### config.mk
export PLATFORM = asap7
export DESIGN_NAME = ifft4_stream
export DESIGN_NICKNAME = d
export VERILOG_FILES = /design/src/rtl/ifft4_stream.sv
export SDC_FILE = /design/constraint.sdc
export NUM_CORES = 1
export LEC_CHECK = 0
export CORE_ASPECT_RATIO = 0.9
export CORE_MARGIN = 0.5
export CORE_UTILIZATION = 49
export CORNER = TC
export CTS_CLUSTER_SIZE = 8
export DETAILED_ROUTE_END_ITERATION = 6
export DONT_BUFFER_PORTS = 1
export HOLD_SLACK_MARGIN = 5.0
export PLACE_DENSITY = 0.69
export SYNTH_ARGS = -nofsm -noshare
export SYNTH_HDL_FRONTEND = slang
export SYNTH_SLANG_ARGS = --single-unit
### constraint.sdc
# times in ps, capacitances in fF
create_clock -name clk -period 370 [get_ports clk]
set_input_delay 0 -clock clk [delete_from_list [all_inputs] [get_ports clk]]
set_output_delay 0 -clock clk [all_outputs]
set_load 5 [all_outputs]
### src/rtl/ifft4_stream.sv
// ifft4_stream: streaming 4-point inverse DFT over complex 4-bit signed bins.
// Two registered stages (butterfly sums, then twiddle/scale/saturate) with
// valid/ready handshakes on both sides. Output is scaled by 1/4 and clamped
// to the 4-bit signed range; out_sat flags any clipped component.
module ifft4_stream #(
    parameter int ROUND = 1
) (
    input  logic        clk,
    input  logic        rst_n,
    input  logic        in_valid,
    output logic        in_ready,
    input  logic [31:0] in_data,
    output logic        out_valid,
    input  logic        out_ready,
    output logic [31:0] out_data,
    output logic        out_sat
);

    // Sign-extend a 4-bit two's complement nibble to 5 bits.
    function automatic logic signed [4:0] sext5(input logic [3:0] n);
        return {n[3], n};
    endfunction

    // Sign-extend a 5-bit stage-1 value to 6 bits.
    function automatic logic signed [5:0] sext6(input logic signed [4:0] n);
        return {n[4], n};
    endfunction

    // Divide a 6-bit value by 4 (rounded or floored) in 7 bits so the
    // rounding offset cannot wrap, then clamp to [-8, 7].
    // Result is {clip_flag, nibble}.
    function automatic logic [4:0] scale_sat(input logic signed [5:0] v);
        logic signed [6:0] w;
        logic signed [6:0] q;
        logic [4:0]        res;
        w = {v[5], v} + ((ROUND != 0) ? 7'sd2 : 7'sd0);
        q = w >>> 2;
        if (q > 7'sd7) begin
            res = {1'b1, 4'd7};
        end else if (q < -7'sd8) begin
            res = {1'b1, 4'd8};
        end else begin
            res = {1'b0, q[3:0]};
        end
        return res;
    endfunction

    // Pipeline control.
    logic s1_v_r;
    logic s2_load_s;
    logic s1_load_s;

    // Stage-1 butterfly registers.
    logic signed [4:0] a_re_r, a_im_r, b_re_r, b_im_r;
    logic signed [4:0] c_re_r, c_im_r, d_re_r, d_im_r;

    // Stage-1 combinational butterflies.
    logic signed [4:0] a_re_s, a_im_s, b_re_s, b_im_s;
    logic signed [4:0] c_re_s, c_im_s, d_re_s, d_im_s;

    // Stage-2 combinational results.
    logic signed [5:0] x0_re_s, x0_im_s, x1_re_s, x1_im_s;
    logic signed [5:0] x2_re_s, x2_im_s, x3_re_s, x3_im_s;
    logic [4:0]        q0r_s, q0i_s, q1r_s, q1i_s, q2r_s, q2i_s, q3r_s, q3i_s;
    logic [31:0]       nxt_data_s;
    logic              nxt_sat_s;

    // S2 can take a new value when it is empty or being drained; S1 then
    // advances whenever it is empty or S2 absorbs it. No path from in_valid.
    assign s2_load_s = !out_valid || out_ready;
    assign s1_load_s = !s1_v_r || s2_load_s;
    assign in_ready  = s1_load_s;

    // First butterfly layer: pair bins 0/2 and 1/3.
    always_comb begin
        a_re_s = sext5(in_data[31:28]) + sext5(in_data[15:12]);
        a_im_s = sext5(in_data[27:24]) + sext5(in_data[11:8]);
        b_re_s = sext5(in_data[31:28]) - sext5(in_data[15:12]);
        b_im_s = sext5(in_data[27:24]) - sext5(in_data[11:8]);
        c_re_s = sext5(in_data[23:20]) + sext5(in_data[7:4]);
        c_im_s = sext5(in_data[19:16]) + sext5(in_data[3:0]);
        d_re_s = sext5(in_data[23:20]) - sext5(in_data[7:4]);
        d_im_s = sext5(in_data[19:16]) - sext5(in_data[3:0]);
    end

    // Stage-1 register: valid bit and butterfly values, captured on accept.
    always_ff @(posedge clk or negedge rst_n) begin
        if (!rst_n) begin
            s1_v_r <= 1'b0;
            a_re_r <= 5'sd0;
            a_im_r <= 5'sd0;
            b_re_r <= 5'sd0;
            b_im_r <= 5'sd0;
            c_re_r <= 5'sd0;
            c_im_r <= 5'sd0;
            d_re_r <= 5'sd0;
            d_im_r <= 5'sd0;
        end else if (s1_load_s) begin
            s1_v_r <= in_valid;
            if (in_valid) begin
                a_re_r <= a_re_s;
                a_im_r <= a_im_s;
                b_re_r <= b_re_s;
                b_im_r <= b_im_s;
                c_re_r <= c_re_s;
                c_im_r <= c_im_s;
                d_re_r <= d_re_s;
                d_im_r <= d_im_s;
            end
        end
    end

    // Second butterfly layer with the +j/-j twiddle on the odd outputs,
    // followed by scaling, clamping and packing.
    always_comb begin
        x0_re_s = sext6(a_re_r) + sext6(c_re_r);
        x0_im_s = sext6(a_im_r) + sext6(c_im_r);
        x2_re_s = sext6(a_re_r) - sext6(c_re_r);
        x2_im_s = sext6(a_im_r) - sext6(c_im_r);
        x1_re_s = sext6(b_re_r) - sext6(d_im_r);
        x1_im_s = sext6(b_im_r) + sext6(d_re_r);
        x3_re_s = sext6(b_re_r) + sext6(d_im_r);
        x3_im_s = sext6(b_im_r) - sext6(d_re_r);

        q0r_s = scale_sat(x0_re_s);
        q0i_s = scale_sat(x0_im_s);
        q1r_s = scale_sat(x1_re_s);
        q1i_s = scale_sat(x1_im_s);
        q2r_s = scale_sat(x2_re_s);
        q2i_s = scale_sat(x2_im_s);
        q3r_s = scale_sat(x3_re_s);
        q3i_s = scale_sat(x3_im_s);

        nxt_data_s = {q0r_s[3:0], q0i_s[3:0], q1r_s[3:0], q1i_s[3:0],
                      q2r_s[3:0], q2i_s[3:0], q3r_s[3:0], q3i_s[3:0]};
        nxt_sat_s  = q0r_s[4] | q0i_s[4] | q1r_s[4] | q1i_s[4] |
                     q2r_s[4] | q2i_s[4] | q3r_s[4] | q3i_s[4];
    end

    // Stage-2 output register: holds result stable while stalled.
    always_ff @(posedge clk or negedge rst_n) begin
        if (!rst_n) begin
            out_valid <= 1'b0;
            out_data  <= 32'h0;
            out_sat   <= 1'b0;
        end else if (s2_load_s) begin
            out_valid <= s1_v_r;
            if (s1_v_r) begin
                out_data <= nxt_data_s;
                out_sat  <= nxt_sat_s;
            end
        end
    end

endmodule

==> results of run 1 <==
[cells by family after synthesis]
group / count (synthesis) / synth area share [%]
DFF: 71 / 37.0
AOI/OAI and AO/OA: 112 / 16.9
other: 1 / 0.0601
adders and majority gates: 46 / 12.0
xor gates and xnor gates: 37 / 8.17
and+or+nand+nor: 139 / 17.2
buffers and inverters: 126 / 8.71
[worst max-delay path, delay by kind of cell (launching register included)]
family                     cells  cell delay, ps
AOI/OAI and AO/OA              2              45
adders and majority gates      3              83
and+or+nand+nor                5             126
buffers and inverters          1              18
DFF                            1              73
[registers in the layout, summed over array words and instances (netlist names), 4 cells and up]
| signal | flops |
|---|---|
| c_im_r | 5 |
| a_re_r | 5 |
| b_re_r | 4 |
| b_im_r | 4 |
| out_data | 32 |
| d_im_r | 4 |
| d_re_r | 4 |
| a_im_r | 5 |
| c_re_r | 5 |
[stage by stage]
stage	TNS [ps]	hold slack [ps]	total power, mW	std cells
floorplan	0	-21.2	0.991	602
global placement	0	-19.0	1.04	680
detailed placement	0	-19.5	1.05	680
CTS	0	6.62	1.25	814
global route	-9.71	8.24	1.29	816
finish	0	11.4	1.25	816
[cell usage in the layout, fill, tap and decap left out, types with 8 or more instances in the layout]
cell type / instances
AND2x2: 24
OAI21x1: 12
BUFx4: 9
AND3x1: 31
AO21x1: 33
XNOR2x2: 25
BUFx3: 17
INVx1: 102
AOI22x1: 13
AOI21x1: 12
FAx1: 37
DFFASRHQNx1: 71
MAJx2: 9
XOR2x2: 11
OR3x1: 17
NAND2x1: 26
NOR2x1: 20
OA21x2: 30
OR4x1: 8
BUFx2: 121
TIEHIx1: 71
[per-layer routing]
layer	vias up	wire, um	GRT usage, %
M3	300	669	19.0
M7	-	0	0
M1	1946	-	-
M2	2982	585	27.3
M4	40	125	2.08
M6	0	0	0
M5	0	34	3.00
[final cells by class]
cell class                      instances  share of cell area [%]
Clock buffer                           14                    1.82
Inverter                              104                    5.18
Multi-Input combinational cell        334                    44.5
Sequential cell                        71                    30.3
Tap cell                               84                    2.76
Tie cell                               71                    3.50
Timing Repair Buffer                  138                    11.9
[timing repair]
action / in CTS / in global routing
hold buffers: 120 / 1
endpoints found under the hold margin: 112 / 1
setup buffers: 0 / 1
setup endpoints to repair: 0 / 1
[cell usage after synthesis]
library cell and instances:
INVx1 103, DFFASRHQNx1 71, FAx1 37, AO21x1 33
AND3x1 31, OA21x2 30, NAND2x1 26, XNOR2x2 25
AND2x2 24, NOR2x1 20, BUFx2 19, OR3x1 17
AOI22x1 13, AOI21x1 12, OAI21x1 12, XOR2x2 11
MAJx2 9, OR4x1 8, AND4x1 5, OA211x2 5
OR2x2 5, BUFx6f 2, NAND3x1 2, OA22x2 2
AO21x2 1, AO32x1 1, AOI211x1 1, BUFx3 1
INVx3 1, OA222x2 1, OA31x2 1, OR2x4 1
TIEHIx1 1, XNOR2x1 1
[final timing paths]
| kind | to | slack, ps | cells past startpoint |
|---|---|---|---|
| setup / recovery | out_sat$_DFFE_PN0P_ | 2 | 11 |
| hold / removal | b_im_r[1]$_DFFE_PN0P_ | 11 | 6 |
| setup reg to reg | out_sat$_DFFE_PN0P_ | 2 | 11 |
| hold reg to reg | out_data[18]$_DFFE_PN0P_ | 57 | 1 |
| max in group asynchronous | out_data[10]$_DFFE_PN0P_ | 296 | 6 |
| min in group asynchronous | a_re_r[1]$_DFFE_PN0P_ | 24 | 6 |
[power by group through the flow]
stage	Clock (mW)	Sequential, mW	Combinational, mW
finish	0.152	0.383	0.712
CTS	0.153	0.383	0.711
global route	0.161	0.389	0.745
global placement	0	0.388	0.657
floorplan	0	0.380	0.612
detailed placement	0	0.390	0.665
==> flow_summary.ini, run 1 <==
[logic_synthesis]
yosysWarnings = 1
syn_area_sq_um = 72.8
ys_top_cells_by_area = DFFASRHQNx1, FAx1, INVx1
ys_seq_elements = 71
synth_top_cell_by_area = DFFASRHQNx1
syn_inst = 532
synthDistinctLibCells = 34
avgSynthCellArea_sq_um = 0.137
synth_top_area_share_pct = 37.0
ys_seq_area_share_pct = 37.0

[floorplan]
io_pins = 71
die_area_sq_um = 174
num_rows = 42
dieWidth_um = 13.8
coreArea_sq_um = 145
initial_core_util_pct = 50.2
die_y_um = 12.6

[pwr]
seqPwrFrac_pct = 30.7
comb_power_share_pct = 57.1
power_switching_mw = 0.522
swShare_pct = 41.9
p_per_area_mw_per_mm2 = 14100
p_leak_nw = 55.9
ir_worst_vdd_uv = 4470
p_clk_share_pct = 12.2
p_int_mw = 0.724

[sta]
clock.fmax_mhz = 2720
fin_crit_sh_pct = 99.4
skew_ps = 3.71
period_needed_ps = 368
layout_setup_ws_ps = 2.12
rsz0062_at_grt = yes
setup_viol = 0
slew_viol_final = 0
relSlewSlack_pct = 56.4
hold_viol_final = 0
worst_pin_slew_ps = 139

[placement]
placed_area_sq_um = 78.0
place_ws_ps = 6.69
dp_hpwl_mm = 1.08
place_congestion = 0.579
io_buffers = 0

[clock_network]
cts.clk_slew.worst_paths_ps = 21
cts_buffer_depth = 2
root_buffer = BUFx4
clk_latency_ps = 63
numCtsBuffers = 9
htreeDepth = 3
cts_tree = done
cts.sinks = 71

[final_layout]
synthToLayoutAreaGrowth_pct = 21.8
num-nets-final = 802
fillers = 784
drive_above_1_share_pct = 36.7
n_antenna_cell = 0
seqCellArea_sq_um = 26.9
fin_area_sq_um = 88.7
multi_input_area_sq_um = 39.5
utilization_pct = 61.1

[critical_path]
worstSetupEndpointType = register
path_class = register to register
critPathMaxFanout = 4
cp.arrival_ps = 409
max_stage_delay_ps = 73
critical-path-slowest-cell = DFFASRHQNx1
start_kind = register
cpMostUsedCell = FAx1
path_cells = AND2x2, OR2x2, OR3x1, FAx1, INVx1, FAx1, FAx1, OA21x2, AND3x1, AND4x1, AOI22x1
crit_start = d_im_r[1]$_DFFE_PN0P_
rr_startpoint = d_im_r[1]$_DFFE_PN0P_
critPathRequiredTime_ps = 411

[route]
wire_per_inst_um = 1.73
drtAntennaViolNets = 0
vias = 5268
drtPass1Iterations = 6
drt_iter0_markers = 101
viasPerCell = 6.46
drc_errors = 0
wl_mm = 1.41

[global_route]
grt_pass1_wl_mm = 2.34
grt_pass1_vias = 4859
track_usage_pct = 10.4
gr-total-overflow = 0
grt_max_degree = 72

[hold_path]
hold_start = in_data[8]
min_path_type = input port to register

[run_status]
outcome = finished clean

[flow_run]
drv_cap = 0
No activity file was read; power rests on OpenSTA's default activity.
==> run 2, diff against run 1 <==
--- a/config.mk
+++ b/config.mk
@@ -9,6 +9,7 @@
 export CORE_MARGIN = 0.5
 export CORE_UTILIZATION = 49
 export CORNER = TC
+export CTS_BUF_LIST = BUFx4_ASAP7_75t_R
 export CTS_CLUSTER_SIZE = 8
 export DETAILED_ROUTE_END_ITERATION = 6
 export DONT_BUFFER_PORTS = 1
==> run 2 against run 1 <==
Against the previous run: count of clock-buffer cells in the layout down 3; first-iteration DRC count down 0.99%; utilization down 0.32 points; routed wire length up 0.42%; final cell count down 0.25%; sequential power about the same; setup slack worse by 0.67 ps; critical path depth unchanged; highest routed layer unchanged.
==> flow_summary.ini, run 2 (synthesis results as in run 1) <==
[critical_path]
critical-path-slowest-cell = DFFASRHQNx1
cpMostUsedCell = FAx1
critPathMaxFanout = 4
reg2reg_to = out_sat$_DFFE_PN0P_
setup.worst_path.end = out_sat$_DFFE_PN0P_
critPathRequiredTime_ps = 411
crit_start = d_im_r[1]$_DFFE_PN0P_
worst_r2r_path_depth = 11
max_stage_delay_ps = 74
worstSetupEndpointType = register
r2r_slack_ps = 1
start_kind = register
path_cells = AND2x2, OR2x2, OR3x1, FAx1, INVx1, FAx1, FAx1, OA21x2, AND3x1, AND4x1, AOI22x1
path_class = register to register
cp.arrival_ps = 410
crit_family = simple AND/OR/NAND/NOR gates
cp.depth = 11
rr_startpoint = d_im_r[1]$_DFFE_PN0P_
critPathBufInv = 1

[global_route]
grt_pass1_vias = 4859
top_usage_layer = M2
use_m3_pct = 19.0
use_m2_pct = 27.5
grtUsagem4_pct = 2.01
gr-total-overflow = 0
grt_max_degree = 72
grt_pass1_wl_mm = 2.35
track_usage_pct = 10.4

[sta]
clock.fmax_mhz = 2710
setup_viol = 0
fin_crit_sh_pct = 99.6
worst_pin_slew_ps = 139
hold_ws_ps = 9.99
rsz0062_at_grt = yes
skew_ps = 4.09
period_needed_ps = 369
hold_viol_final = 0
slew_viol_final = 0
relSlewSlack_pct = 56.5

[route]
viasPerCell = 6.47
drtPass1Iterations = 4
drc_errors = 0
drtAntennaViolNets = 0
drt_iter0_markers = 100
wire_per_inst_um = 1.74
vias = 5266
wl_mm = 1.42

[clock_network]
cts.sinks = 71
cts_buffer_depth = 2
root_buffer = BUFx4
cts.clk_slew.worst_paths_ps = 21
htreeDepth = 3
cts_tree = done
numCtsBuffers = 9
clk_latency_ps = 63

[final_layout]
drive_above_1_share_pct = 36.6
synthToLayoutAreaGrowth_pct = 21.2
largest_register_ffs = 32
layout_common_cells = BUFx2, INVx1, DFFASRHQNx1, TIEHIx1, FAx1
top_register = out_data
n_antenna_cell = 0
mostFrequentLayoutCell = BUFx2
utilization_pct = 60.8
num-nets-final = 800

[pwr]
ir_worst_vdd_uv = 4350
p_per_area_mw_per_mm2 = 13900
p_leak_nw = 55.2

[placement]
io_buffers = 0
place_congestion = 0.579
dp_hpwl_mm = 1.08

[run_status]
outcome = finished clean

[floorplan]
io_pins = 71
dieWidth_um = 13.8
initial_core_util_pct = 50.2
die_y_um = 12.6
num_rows = 42
coreArea_sq_um = 145
die_area_sq_um = 174

[flow_run]
drv_cap = 0

[hold_path]
min_path_type = input port to register
run 2: cell types whose count changed in the layout (fill, tap and decap cells not counted):
| cell | change |
|---|---|
| BUFx2 | -4 |
| INVx2 | +3 |
| BUFx8 | -2 |
| BUFx4 | +2 |
| BUFx10 | -1 |
run 2: per-stage QoR:
stage / power (mW) / instance area (sq um) / std cells / TNS, ps / setup slack [ps]
3_5_place_dp: 1.05 / 78.0 / 680 / 0 / 6.69
5_1_grt: 1.27 / 88.2 / 814 / -9.72 / -9.72
3_3_place_gp: 1.04 / 78.0 / 680 / 0 / 10.1
2_1_floorplan: 0.991 / 75.9 / 602 / 0 / 0.339
6_report: 1.22 / 88.2 / 814 / 0 / 1.46
4_1_cts: 1.23 / 88.1 / 812 / 0 / 0.332
run 2: worst min-delay path by stage:
stage                      startpoint                     to  slack, ps  depth (start not counted)
after CTS                 in_data[15]  b_re_r[4]$_DFFE_PN0P_          6                          5
after global placement          rst_n  a_re_r[1]$_DFFE_PN0P_        -19                          0
after global routing      in_data[30]  b_re_r[2]$_DFFE_PN0P_          8                          5
after detailed placement        rst_n  c_re_r[1]$_DFFE_PN0P_        -20                          0
after floorplan                 rst_n  a_im_r[0]$_DFFE_PN0P_        -21                          0
final                      in_data[8]  b_im_r[1]$_DFFE_PN0P_         10                          6
run 2: report_power, final:
group	leakage [nW]	internal [mW]	total (mW)	switching, mW
combinational	40.7	0.327	0.712	0.384
clock	1.47	0.0552	0.130	0.0747
sequential	13.0	0.318	0.383	0.0643
run 2: timing repair:
item	4_1_cts	5_1_grt
setup buffers	0	1
setup endpoints to repair	0	1
hold buffers	118	1
endpoints found under the hold margin	112	1
run 2: layout make-up:
class                           count  area, sq um
Fill cell                         786         56.9
Multi-Input combinational cell    334         39.5
Sequential cell                    71         26.9
Timing Repair Buffer              136         10.4
Inverter                          104         4.59
Tie cell                           71         3.11
Tap cell                           84         2.45
Clock buffer                       11         1.12
Clock inverter                      3        0.175
run 2: per-layer routing:
layer | wire length, um | share of wire (%)
M2 | 581 | 41
M3 | 678 | 48
M4 | 127 | 8.9
M5 | 32 | 2.3
M6 | 0 | 0
M7 | 0 | 0
run 2: worst register-to-register path: cells and delay by family (launching register included):
| family | cells | stage delay [ps] |
|---|---|---|
| AOI/OAI and AO/OA | 2 | 46 |
| buffers and inverters | 1 | 18 |
| DFF | 1 | 74 |
| adders and majority gates | 3 | 84 |
| and+or+nand+nor | 5 | 127 |
==> run 3, diff against run 2 <==
--- a/config.mk
+++ b/config.mk
@@ -5,6 +5,7 @@
 export SDC_FILE = /design/constraint.sdc
 export NUM_CORES = 1
 export LEC_CHECK = 0
+export ABC_AREA = 1
 export CORE_ASPECT_RATIO = 0.9
 export CORE_MARGIN = 0.5
 export CORE_UTILIZATION = 49
==> run 3 against run 2 <==
Against the previous run: the flow now finishes with violations (negative hold slack, negative setup slack); utilization increased by 1.6 points; critical path depth is 5 higher; die area up 0.96%; first-iteration DRC count up 6.0%; sequential cell count stayed put; clock power grew 8%; sequential power fell by 3%; final area grew 3.1%; largest cell class unchanged; largest power group unchanged.
==> flow_summary.ini, run 3 <==
[logic_synthesis]
yosysMostFrequentCell = INVx1
ys_seq_area_share_pct = 36.6
synth_commonest_cells = INVx1, DFFASRHQNx1, NOR2x1
ys_seq_elements = 71
ys_top_cells_by_area = DFFASRHQNx1, FAx1, NOR2x1
async_flop_share_pct = 100
synth-adder-area-share_pct = 10.3
syn_area_sq_um = 73.6
avgSynthCellArea_sq_um = 0.135
synthSimpleGateAreaFrac_pct = 21.1
synth_top_area_share_pct = 36.6
syn_inst = 546
synthXorXnorAreaFrac_pct = 6.14
yosysWarnings = 1
synth_comb_area_leader = simple AND/OR/NAND/NOR gates
synth_top_cell_by_area = DFFASRHQNx1
synth_compound_area_share_pct = 17.0
synth-main-ff-cell = DFFASRHQNx1
synthDistinctLibCells = 34

[clock_network]
cts.sinks = 71
root_buffer = BUFx4
cts_buffer_depth = 2
htreeDepth = 3
cts.clk_slew.worst_paths_ps = 23
numCtsBuffers = 9
cts_tree = done
clk_latency_ps = 65

[floorplan]
die_area_sq_um = 176
initial_core_util_pct = 50.5
io_pins = 71
dieWidth_um = 13.9
coreArea_sq_um = 146
die_y_um = 12.6
num_rows = 42

[critical_path]
path_cells = INVx2, NOR2x2, INVx2, AND3x1, NAND2x1, FAx1, INVx1, FAx1, FAx1, OR3x1, AND2x4, OAI21x1, NOR2x1, NAND2x2, NOR2x1, AOI21x1
critPathMaxFanout = 3
path_class = register to register
max_stage_delay_ps = 66
cp.arrival_ps = 437
cpMostUsedCell = FAx1
worst_r2r_path_depth = 16
worstSetupEndpointType = register
critPathRequiredTime_ps = 418
crit_start = b_re_r[1]$_DFFE_PN0P_
rr_startpoint = b_re_r[1]$_DFFE_PN0P_
reg2reg_to = out_sat$_DFFE_PN0P_
r2r_slack_ps = -20
start_kind = register
critical-path-slowest-cell = DFFASRHQNx1
setup.worst_path.end = out_sat$_DFFE_PN0P_

[final_layout]
num-nets-final = 835
drive_above_1_share_pct = 32.1
n_antenna_cell = 0
final_cells = 851
largest_register_ffs = 32
layout_common_cells = BUFx2, INVx1, DFFASRHQNx1, TIEHIx1, NOR2x1
synthToLayoutAreaGrowth_pct = 23.7
mostFrequentLayoutCell = BUFx2
top_register = out_data
fillers = 791

[pwr]
seqPwrFrac_pct = 30.2
p_leak_nw = 56.0
swShare_pct = 46.7
comb_power_share_pct = 58.4
power_switching_mw = 0.575
finalPower_mw = 1.23
p_per_area_mw_per_mm2 = 13500
p_clk_share_pct = 11.4
ir_worst_vdd_uv = 4220
p_int_mw = 0.656

[flow_run]
drv_cap = 0

[placement]
place_congestion = 0.574
place_ws_ps = -25.7
dp_hpwl_mm = 1.04
io_buffers = 0
place_inst = 711

[global_route]
grt_pass1_vias = 5191
grt_max_degree = 72
gr-total-overflow = 0
track_usage_pct = 10.5
grt_pass1_wl_mm = 2.37

[sta]
fin_crit_sh_pct = 105
hold_ws_ps = -0.105
setup_viol = 1
slew_viol_final = 0
rsz0062_at_grt = yes
worst_pin_slew_ps = 167
clock.fmax_mhz = 2560
fin_tns_setup_ps = -19.9
skew_ps = 3.80
hold_viol_final = 1
layout_setup_ws_ps = -19.9
relSlewSlack_pct = 47.9
period_needed_ps = 390

[route]
wl_m4_um = 128
vias = 5315
wl_mm = 1.42
drt-m2-wl_um = 492
drtPass1Iterations = 4
wire_per_inst_um = 1.67
m3_length_um = 745
drtAntennaViolNets = 0
drt_iter0_markers = 106
drc_errors = 0
viasPerCell = 6.25

[run_status]
outcome = complete, but fails checks
failed_checks = negative hold slack, negative setup slack

[hold_path]
min_path_type = input port to asynchronous set/reset pin
==> run 3: worst min path at each step <==
stage | from | end | slack, ps
2_1_floorplan | rst_n | a_im_r[0]$_DFFE_PN0P_ | -21
3_3_place_gp | rst_n | out_data[29]$_DFFE_PN0P_ | -20
3_5_place_dp | rst_n | out_data[28]$_DFFE_PN0P_ | -20
4_1_cts | in_data[20] | c_re_r[0]$_DFFE_PN0P_ | 6
5_1_grt | in_data[28] | a_re_r[0]$_DFFE_PN0P_ | 7
6_report | rst_n | out_data[12]$_DFFE_PN0P_ | -0.1
==> run 3: kinds of logic after synthesis <==
| kind of cell | Yosys count |
|---|---|
| AOI/OAI and AO/OA | 112 |
| xor gates and xnor gates | 28 |
| adders and majority gates | 37 |
| buffers and inverters | 132 |
| DFF | 71 |
| other | 1 |
| and+or+nand+nor | 165 |
==> run 3: cell type report <==
class | instances | area [sq um] | share of cell area, %
flip-flops and latches | 71 | 26.9 | 29.6
inverters | 118 | 5.32 | 5.85
tie cells | 71 | 3.11 | 3.41
multi-input cells | 342 | 40.2 | 44.2
well taps | 84 | 2.45 | 2.69
clock inverters | 6 | 0.452 | 0.497
clock buffers | 10 | 1.02 | 1.12
repair buffers | 149 | 11.5 | 12.7
==> run 3: power by group through the flow <==
stage | Combinational, mW | Sequential (mW) | Clock [mW]
finish | 0.718 | 0.372 | 0.141
global placement | 0.661 | 0.379 | 0
CTS | 0.718 | 0.373 | 0.143
floorplan | 0.600 | 0.376 | 0
detailed placement | 0.667 | 0.380 | 0
global route | 0.752 | 0.379 | 0.151
==> run 3: metal layers <==
metal / track usage (%) / part of all wire, % / vias up
M7: 0 / 0 / -
M6: 0 / 0 / 0
M5: 3.23 / 3.7 / 2
M4: 2.83 / 9.0 / 76
M3: 22.1 / 52 / 320
M2: 23.2 / 35 / 2956
M1: - / - / 1961
==> run 3: worst max-delay path, delay by kind of cell (launching register included) <==
kind,cells,cell delay [ps]
AO/OA/AOI/OAI,2,21
buffers and inverters,3,47
flip-flops,1,66
AND/OR/NAND/NOR,8,155
adder cells (fa/ha/maj),3,82
==> run 3: per-stage QoR <==
stage	instance area, sq um	hold WS [ps]	utilization, %
2_1_floorplan	76.7	-21.2	-
3_3_place_gp	80.2	-20.0	55.1
3_5_place_dp	80.2	-19.8	55.1
4_1_cts	90.8	5.50	62.3
5_1_grt	91.0	6.57	62.4
6_report	91.0	-0.105	62.4
==> run 3: timing repair <==
action | 4_1_cts | 5_1_grt
hold endpoints to repair | 115 | 0
hold buffers | 122 | 0
setup buffers | 0 | 2
setup endpoints to repair | 1 | 4
pin swaps | 4 | 1
